[src/rtl/trap_if.sv]
// trap_if: exception, flush, redirect, CSR and status signals of the trap controller.
// master drives requests, pipe status and CSR access; slave is the controller.
interface trap_if;
   logic        exc_valid;
   logic [31:0] exc_cause;
   logic [31:0] exc_pc;
   logic [31:0] exc_tval;
   logic        mret_valid;
   logic        exc_ready;
   logic        flush;
   logic        pipe_empty;
   logic        redirect_valid;
   logic [31:0] redirect_pc;
   logic        redirect_ready;
   logic        csr_we;
   logic [11:0] csr_addr;
   logic [31:0] csr_wdata;
   logic [31:0] csr_rdata;
   logic        trap_active;
   logic        flush_timeout;

   modport master (
      output exc_valid, exc_cause, exc_pc, exc_tval, mret_valid, pipe_empty,
             redirect_ready, csr_we, csr_addr, csr_wdata,
      input  exc_ready, flush, redirect_valid, redirect_pc, csr_rdata,
             trap_active, flush_timeout
   );

   modport slave (
      input  exc_valid, exc_cause, exc_pc, exc_tval, mret_valid, pipe_empty,
             redirect_ready, csr_we, csr_addr, csr_wdata,
      output exc_ready, flush, redirect_valid, redirect_pc, csr_rdata,
             trap_active, flush_timeout
   );
endinterface

[src/rtl/trap_controller.sv]
// trap_controller: machine-mode trap responder -- records trap CSRs, flushes the pipe, redirects fetch.
// Define TRAP_MTVAL_EN to implement the mtval CSR (0x343); otherwise it reads 0 and ignores writes.
module trap_controller #(
   parameter logic [31:0] RESET_MTVEC   = 32'h0000_0100,
   parameter int          FLUSH_TIMEOUT = 64
) (
   input logic   clk,
   input logic   reset,
   trap_if.slave bus
);
   localparam int            CW       = $clog2(FLUSH_TIMEOUT);
   localparam logic [CW-1:0] CNT_LAST = CW'(FLUSH_TIMEOUT - 1);
   localparam logic [11:0]   A_MSTATUS = 12'h300;
   localparam logic [11:0]   A_MTVEC   = 12'h305;
   localparam logic [11:0]   A_MEPC    = 12'h341;
   localparam logic [11:0]   A_MCAUSE  = 12'h342;
   localparam logic [11:0]   A_MTVAL   = 12'h343;

   typedef enum logic [1:0] {IDLE, FLUSH, REDIRECT} state_t;

   state_t        state, state_nx;
   logic [CW-1:0] cnt;
   logic [31:0]   target, mtvec, mepc, mcause, mtval;
   logic          mie, mpie, to_flag;
   logic          take_exc, take_mret, timed_out;
   logic          wr_mstatus, wr_mtvec, wr_mepc, wr_mcause;

   always_comb begin
      state_nx  = state;
      take_exc  = 1'b0;
      take_mret = 1'b0;
      timed_out = 1'b0;
      case (state)
         IDLE: begin
            take_exc  = bus.exc_valid;
            take_mret = bus.mret_valid & ~bus.exc_valid;
            if (take_exc | take_mret) state_nx = FLUSH;
         end
         FLUSH: begin
            timed_out = ~bus.pipe_empty & (cnt == CNT_LAST);
            if (bus.pipe_empty | timed_out) state_nx = REDIRECT;
         end
         REDIRECT: if (bus.redirect_ready) state_nx = IDLE;
         default:  state_nx = IDLE;
      endcase
   end

   always_ff @(posedge clk)
      if (reset) state <= IDLE;
      else       state <= state_nx;

   always_ff @(posedge clk)
      if (reset || state != FLUSH) cnt <= '0;
      else                         cnt <= cnt + 1'b1;

   // Target is frozen at acceptance; later CSR writes must not move the redirect.
   always_ff @(posedge clk)
      if (reset)          target <= '0;
      else if (take_exc)  target <= mtvec;
      else if (take_mret) target <= mepc;

   always_ff @(posedge clk)
      if (reset)          to_flag <= 1'b0;
      else if (timed_out) to_flag <= 1'b1;

   assign wr_mstatus = bus.csr_we & (bus.csr_addr == A_MSTATUS);
   assign wr_mtvec   = bus.csr_we & (bus.csr_addr == A_MTVEC);
   assign wr_mepc    = bus.csr_we & (bus.csr_addr == A_MEPC);
   assign wr_mcause  = bus.csr_we & (bus.csr_addr == A_MCAUSE);

   always_ff @(posedge clk)
      if (reset)         mtvec <= {RESET_MTVEC[31:2], 2'b00};
      else if (wr_mtvec) mtvec <= {bus.csr_wdata[31:2], 2'b00};

   // Trap/mret updates take priority over a CSR write landing on the same edge.
   always_ff @(posedge clk)
      if (reset)         mepc <= '0;
      else if (take_exc) mepc <= {bus.exc_pc[31:2], 2'b00};
      else if (wr_mepc)  mepc <= {bus.csr_wdata[31:2], 2'b00};

   always_ff @(posedge clk)
      if (reset)          mcause <= '0;
      else if (take_exc)  mcause <= bus.exc_cause;
      else if (wr_mcause) mcause <= bus.csr_wdata;

   always_ff @(posedge clk)
      if (reset) begin
         mie  <= 1'b0;
         mpie <= 1'b0;
      end else if (take_exc) begin
         mie  <= 1'b0;
         mpie <= mie;
      end else if (take_mret) begin
         mie  <= mpie;
         mpie <= 1'b1;
      end else if (wr_mstatus) begin
         mie  <= bus.csr_wdata[3];
         mpie <= bus.csr_wdata[7];
      end

`ifdef TRAP_MTVAL_EN
   logic wr_mtval;
   assign wr_mtval = bus.csr_we & (bus.csr_addr == A_MTVAL);
   always_ff @(posedge clk)
      if (reset)         mtval <= '0;
      else if (take_exc) mtval <= bus.exc_tval;
      else if (wr_mtval) mtval <= bus.csr_wdata;
`else
   logic unused_tval;
   assign mtval       = '0;
   assign unused_tval = ^bus.exc_tval;
`endif

   assign bus.csr_rdata = (bus.csr_addr == A_MSTATUS) ? {24'b0, mpie, 3'b0, mie, 3'b0} :
                          (bus.csr_addr == A_MTVEC)   ? mtvec  :
                          (bus.csr_addr == A_MEPC)    ? mepc   :
                          (bus.csr_addr == A_MCAUSE)  ? mcause :
                          (bus.csr_addr == A_MTVAL)   ? mtval  : 32'b0;

   assign bus.exc_ready      = state == IDLE;
   assign bus.flush          = state == FLUSH;
   assign bus.redirect_valid = state == REDIRECT;
   assign bus.redirect_pc    = (state == REDIRECT) ? target : 32'b0;
   assign bus.trap_active    = state != IDLE;
   assign bus.flush_timeout  = to_flag;
endmodule

[src/flat_wrapper.sv]
// flat-port wrapper written by rule: the top's interface ports become plain ports
module trap_controller_flat 
#(
   parameter logic [31:0] RESET_MTVEC   = 32'h0000_0100,
   parameter int          FLUSH_TIMEOUT = 64
)
  (clk, reset, bus_exc_valid, bus_exc_cause, bus_exc_pc, bus_exc_tval, bus_mret_valid, bus_pipe_empty, bus_redirect_ready, bus_csr_we, bus_csr_addr, bus_csr_wdata, bus_exc_ready, bus_flush, bus_redirect_valid, bus_redirect_pc, bus_csr_rdata, bus_trap_active, bus_flush_timeout);
  trap_if bus_i ();
  input logic clk;
  input logic reset;
  input wire logic [$bits(bus_i.exc_valid)-1:0] bus_exc_valid;
  input wire logic [$bits(bus_i.exc_cause)-1:0] bus_exc_cause;
  input wire logic [$bits(bus_i.exc_pc)-1:0] bus_exc_pc;
  input wire logic [$bits(bus_i.exc_tval)-1:0] bus_exc_tval;
  input wire logic [$bits(bus_i.mret_valid)-1:0] bus_mret_valid;
  input wire logic [$bits(bus_i.pipe_empty)-1:0] bus_pipe_empty;
  input wire logic [$bits(bus_i.redirect_ready)-1:0] bus_redirect_ready;
  input wire logic [$bits(bus_i.csr_we)-1:0] bus_csr_we;
  input wire logic [$bits(bus_i.csr_addr)-1:0] bus_csr_addr;
  input wire logic [$bits(bus_i.csr_wdata)-1:0] bus_csr_wdata;
  output wire logic [$bits(bus_i.exc_ready)-1:0] bus_exc_ready;
  output wire logic [$bits(bus_i.flush)-1:0] bus_flush;
  output wire logic [$bits(bus_i.redirect_valid)-1:0] bus_redirect_valid;
  output wire logic [$bits(bus_i.redirect_pc)-1:0] bus_redirect_pc;
  output wire logic [$bits(bus_i.csr_rdata)-1:0] bus_csr_rdata;
  output wire logic [$bits(bus_i.trap_active)-1:0] bus_trap_active;
  output wire logic [$bits(bus_i.flush_timeout)-1:0] bus_flush_timeout;
  assign bus_i.exc_valid = bus_exc_valid;
  assign bus_i.exc_cause = bus_exc_cause;
  assign bus_i.exc_pc = bus_exc_pc;
  assign bus_i.exc_tval = bus_exc_tval;
  assign bus_i.mret_valid = bus_mret_valid;
  assign bus_i.pipe_empty = bus_pipe_empty;
  assign bus_i.redirect_ready = bus_redirect_ready;
  assign bus_i.csr_we = bus_csr_we;
  assign bus_i.csr_addr = bus_csr_addr;
  assign bus_i.csr_wdata = bus_csr_wdata;
  assign bus_exc_ready = bus_i.exc_ready;
  assign bus_flush = bus_i.flush;
  assign bus_redirect_valid = bus_i.redirect_valid;
  assign bus_redirect_pc = bus_i.redirect_pc;
  assign bus_csr_rdata = bus_i.csr_rdata;
  assign bus_trap_active = bus_i.trap_active;
  assign bus_flush_timeout = bus_i.flush_timeout;
  trap_controller #(.RESET_MTVEC(RESET_MTVEC), .FLUSH_TIMEOUT(FLUSH_TIMEOUT)) u_core (.clk(clk), .reset(reset), .bus(bus_i));
endmodule
[config.mk]
export PLATFORM = ihp-sg13g2
export DESIGN_NAME = trap_controller_flat
export DESIGN_NICKNAME = d
export VERILOG_FILES = /design/src/rtl/trap_if.sv /design/src/rtl/trap_controller.sv /design/src/flat_wrapper.sv
export SDC_FILE = /design/constraint.sdc
export NUM_CORES = 1
export LEC_CHECK = 0
export ABC_AREA = 1
export BUFFER_PORTS_ARGS = -buffer_cell sg13g2_buf_2
export CAP_MARGIN = 5
export CELL_PAD_IN_SITES_DETAIL_PLACEMENT = 1
export CELL_PAD_IN_SITES_GLOBAL_PLACEMENT = 2
export CORE_ASPECT_RATIO = 1.25
export CORE_MARGIN = 22
export CORE_UTILIZATION = 30
export DETAILED_ROUTE_END_ITERATION = 8
export GPL_TIMING_DRIVEN = 0
export PLACE_DENSITY_LB_ADDON = 0.1
export REMOVE_ABC_BUFFERS = 1
export SYNTH_ARGS = -nofsm -noshare
export SYNTH_HDL_FRONTEND = slang
export SYNTH_SLANG_ARGS = --single-unit
[constraint.sdc]
create_clock -name clk -period 1.2 [get_ports clk]
set_clock_uncertainty 0.2 [all_clocks]
set_input_delay 0.18 -clock clk [delete_from_list [all_inputs] [get_ports clk]]
set_output_delay 0.18 -clock clk [all_outputs]
set_load 0.05 [all_outputs]
==> results.sh <==
export IMPL_fin_crit_sh=1.31
export IMPL_h_tree_depth=5
export IMPL_rows=65
export IMPL_hpwlAfterDp_um=34400
export IMPL_power_density_nw_per_um2=615
export IMPL_tap_cells=0
export IMPL_drtIter0Drc=369
export IMPL_die_area_um2=71700
export IMPL_critPathCapture="u_core.target[26]"
export IMPL_via_per_inst=5.08
export IMPL_synthTopCellsByArea="dfrbpq_1, nand2_1, nor2_1"
export IMPL_violations="fanout limit, setup timing"
export IMPL_clock_latency_ns=0.37
export IMPL_route_detailed_drc=0
export IMPL_cp_common_cell="buf_16"
export IMPL_path_clk_slew_ns=0.03
export IMPL_start_kind="flop"
export IMPL_grt_pass1_wl_um=70600
export IMPL_slew_headroom=0.901
export IMPL_worst_slack_ns=-0.367
export IMPL_power_uw=15700
export IMPL_fill_cells=3272
export IMPL_endpoint_kind="flop"
export IMPL_drive_above_1_share=0.357
export IMPL_yosys_area_top_type="dfrbpq_1"
export IMPL_hold_path_class="in -> reg"
export IMPL_place_congestion=0.510
export IMPL_die_h_um=294
export IMPL_grt_use_total=0.0889
export IMPL_wire_per_inst_um=28.2
export IMPL_path_class="reg -> reg"
export IMPL_final_cell_mix="nand2_1, buf_8, inv_1"
export IMPL_first_pass_iters=4
export IMPL_hold_start="bus_csr_addr[1]"
export IMPL_min_period_ns=1.57
export IMPL_reg2reg_to="u_core.target[26]"
export IMPL_yosys_most_used_dff="dfrbpq_1"
export IMPL_antenna_found_initial=0
export IMPL_clockBufferDepth=3
export IMPL_crit_chain="nor2_2, nand2_2, buf_8, buf_16, inv_16, buf_1, buf_8, buf_16, buf_16, buf_16, nand2_1, o21ai_1, o21ai_1, a21oi_1"
export IMPL_tightest_slew_ns=0.247
export IMPL_cts_root_buf="buf_8"
export IMPL_synth_area_um2=15000
export IMPL_port_buffers=179
export IMPL_post_route_util=0.522
export IMPL_first_global_vias=9462
export IMPL_syn_area_per_cell_um2=13.0
export IMPL_ant_nets=0
export IMPL_setup_tns_ns=-42.17
export IMPL_pin_count=216
export IMPL_diodes=0
export IMPL_slew_viol_final=0
export IMPL_p_leak_uw=1.60
export IMPL_cp_slowest_cell="dfrbpq_2"
export IMPL_area_delta_synth_final_pct=70.5
export IMPL_seq_area_frac_synth=0.434
export IMPL_ir_drop_mv=29.3
export IMPL_vias=8728
export IMPL_hold_viol_final=0
export IMPL_rsz0062_at_grt="true"
export IMPL_cp_top_family="buffers and inverters"
export IMPL_regToRegSetupSlack_ns=-0.37
export IMPL_arrival_ns=1.61
export IMPL_r2r_cells=14
export IMPL_num_nets_final=1863
export IMPL_crit_reg2reg_launch="u_core.state[1]"
export IMPL_cts_tree="done"
export IMPL_crit_required_ns=1.24
export IMPL_final_common_cell="nand2_1"
export IMPL_clock_sinks=133
export IMPL_postRouteWirelength_um=48500
export IMPL_drv_fanout=1
export IMPL_ys_types=26
export IMPL_die_w_um=244
export IMPL_setup_violations=161
export IMPL_start_util=0.306
export IMPL_grt_overflow=0
export IMPL_drv_cap=0
export IMPL_post_synth_inst_count=1151
export IMPL_synth_top_cell_area_share=0.434
export IMPL_whs_ns=0.0316
export IMPL_ys_warnings_count=1
export IMPL_cp_startpoint="u_core.state[1]"
export IMPL_cp_num_buf_inv=8
export IMPL_max_freq_ghz=0.638
export IMPL_cp_slowest_stage_delay_ns=0.20
export IMPL_cts_buffers=49
export IMPL_outcome="finished with violations"
export IMPL_cp_num_cells=14
export IMPL_cp_max_fo=8
export IMPL_core_um2=49100
export IMPL_ys_seq_elements=133
export IMPL_grt_max_degree=17
[per-layer routing]
layer / vias to the layer above / track usage / routed length [um]
Metal1: 4691 / - / -
Metal2: 3956 / 0.220 / 26800
Metal3: 81 / 0.144 / 21100
Metal4: 0 / 0 / 630
Metal5: - / 0 / 0
[logic make-up (layout without fill, tap and decap cells)]
family | after synthesis | in the layout | synth area share
buffers and inverters | 221 | 656 | 0.132
AND/OR/NAND/NOR | 618 | 618 | 0.324
flip-flops | 133 | 133 | 0.434
AO/OA/AOI/OAI | 177 | 177 | 0.109
other | 2 | 135 | 0.000968
[cell usage after synthesis, types with 6 or more instances]
library cell / number
nor2_1: 139
nand3_1: 81
inv_1: 137
buf_1: 18
buf_4: 17
nand2_1: 296
o21ai_1: 63
nand2_2: 11
nor3_1: 8
a22oi_1: 15
buf_2: 21
dfrbpq_1: 133
a21oi_1: 99
buf_8: 25
nor2_2: 6
nor2b_1: 67
[metrics by stage]
step | std cells | area [um^2] | setup slack [ns]
finish | 1719 | 25600 | -0.367
global route | 1719 | 25600 | -0.447
CTS | 1695 | 24100 | -0.351
detailed placement | 1502 | 17300 | -1.81
global placement | 1381 | 16400 | -5.05
floorplan | 1202 | 14800 | -2.48
[worst reg2reg max path: cells and delay by family, from the launching register on]
| family | cells | stage delay, ns |
|---|---|---|
| buffers and inverters | 8 | 0.61 |
| AND/OR/NAND/NOR | 3 | 0.24 |
| AO/OA/AOI/OAI | 3 | 0.22 |
| flip-flops | 1 | 0.20 |
[worst min-delay path by stage]
stage | endpoint | slack (ns) | cells past startpoint
final | u_core.mie | 0.03 | 6
after global placement | u_core.cnt[0] | 0.06 | 1
after CTS | u_core.mie | -0.06 | 6
after global routing | u_core.mcause[6] | 0.02 | 6
after detailed placement | u_core.cnt[0] | 0.07 | 1
after floorplan | u_core.state[0] | 0.03 | 1
[flip-flops by register name, indices dropped and copies added, names as in the netlist]
signal	count
u_core.mie	1
u_core.bus.flush_timeout	1
u_core.mtvec	30
u_core.mcause	32
u_core.state	2
u_core.mepc	30
u_core.target	30
u_core.mpie	1
u_core.cnt	6
[report_power, final]
part           switching (uW)  total [uW]  internal [uW]
clock network            1730        5690           3960
logic                    1540        3390           1850
registers                 110        6640           6530
total                    3380       15700          12300
[cell type report]
class	count	area (um^2)	area share
flip-flops and latches	133	6520	0.255
tie cells	135	980	0.0383
repair buffers	463	8300	0.325
multi-input cells	795	7430	0.290
clock buffers	49	1500	0.0588
inverters	139	820	0.0321
clock inverters	5	27.2	0.00106
[what timing repair did]
item | CTS | global route
setup buffers | 50 | 33
pin swaps | 70 | 86
hold buffers | 99 | 2
cloned | 0 | 0
resized for setup | 520 | 196
endpoints found under the hold margin | 97 | 2
setup endpoints to repair | 191 | 192
Power figures use the tool's default switching activity.
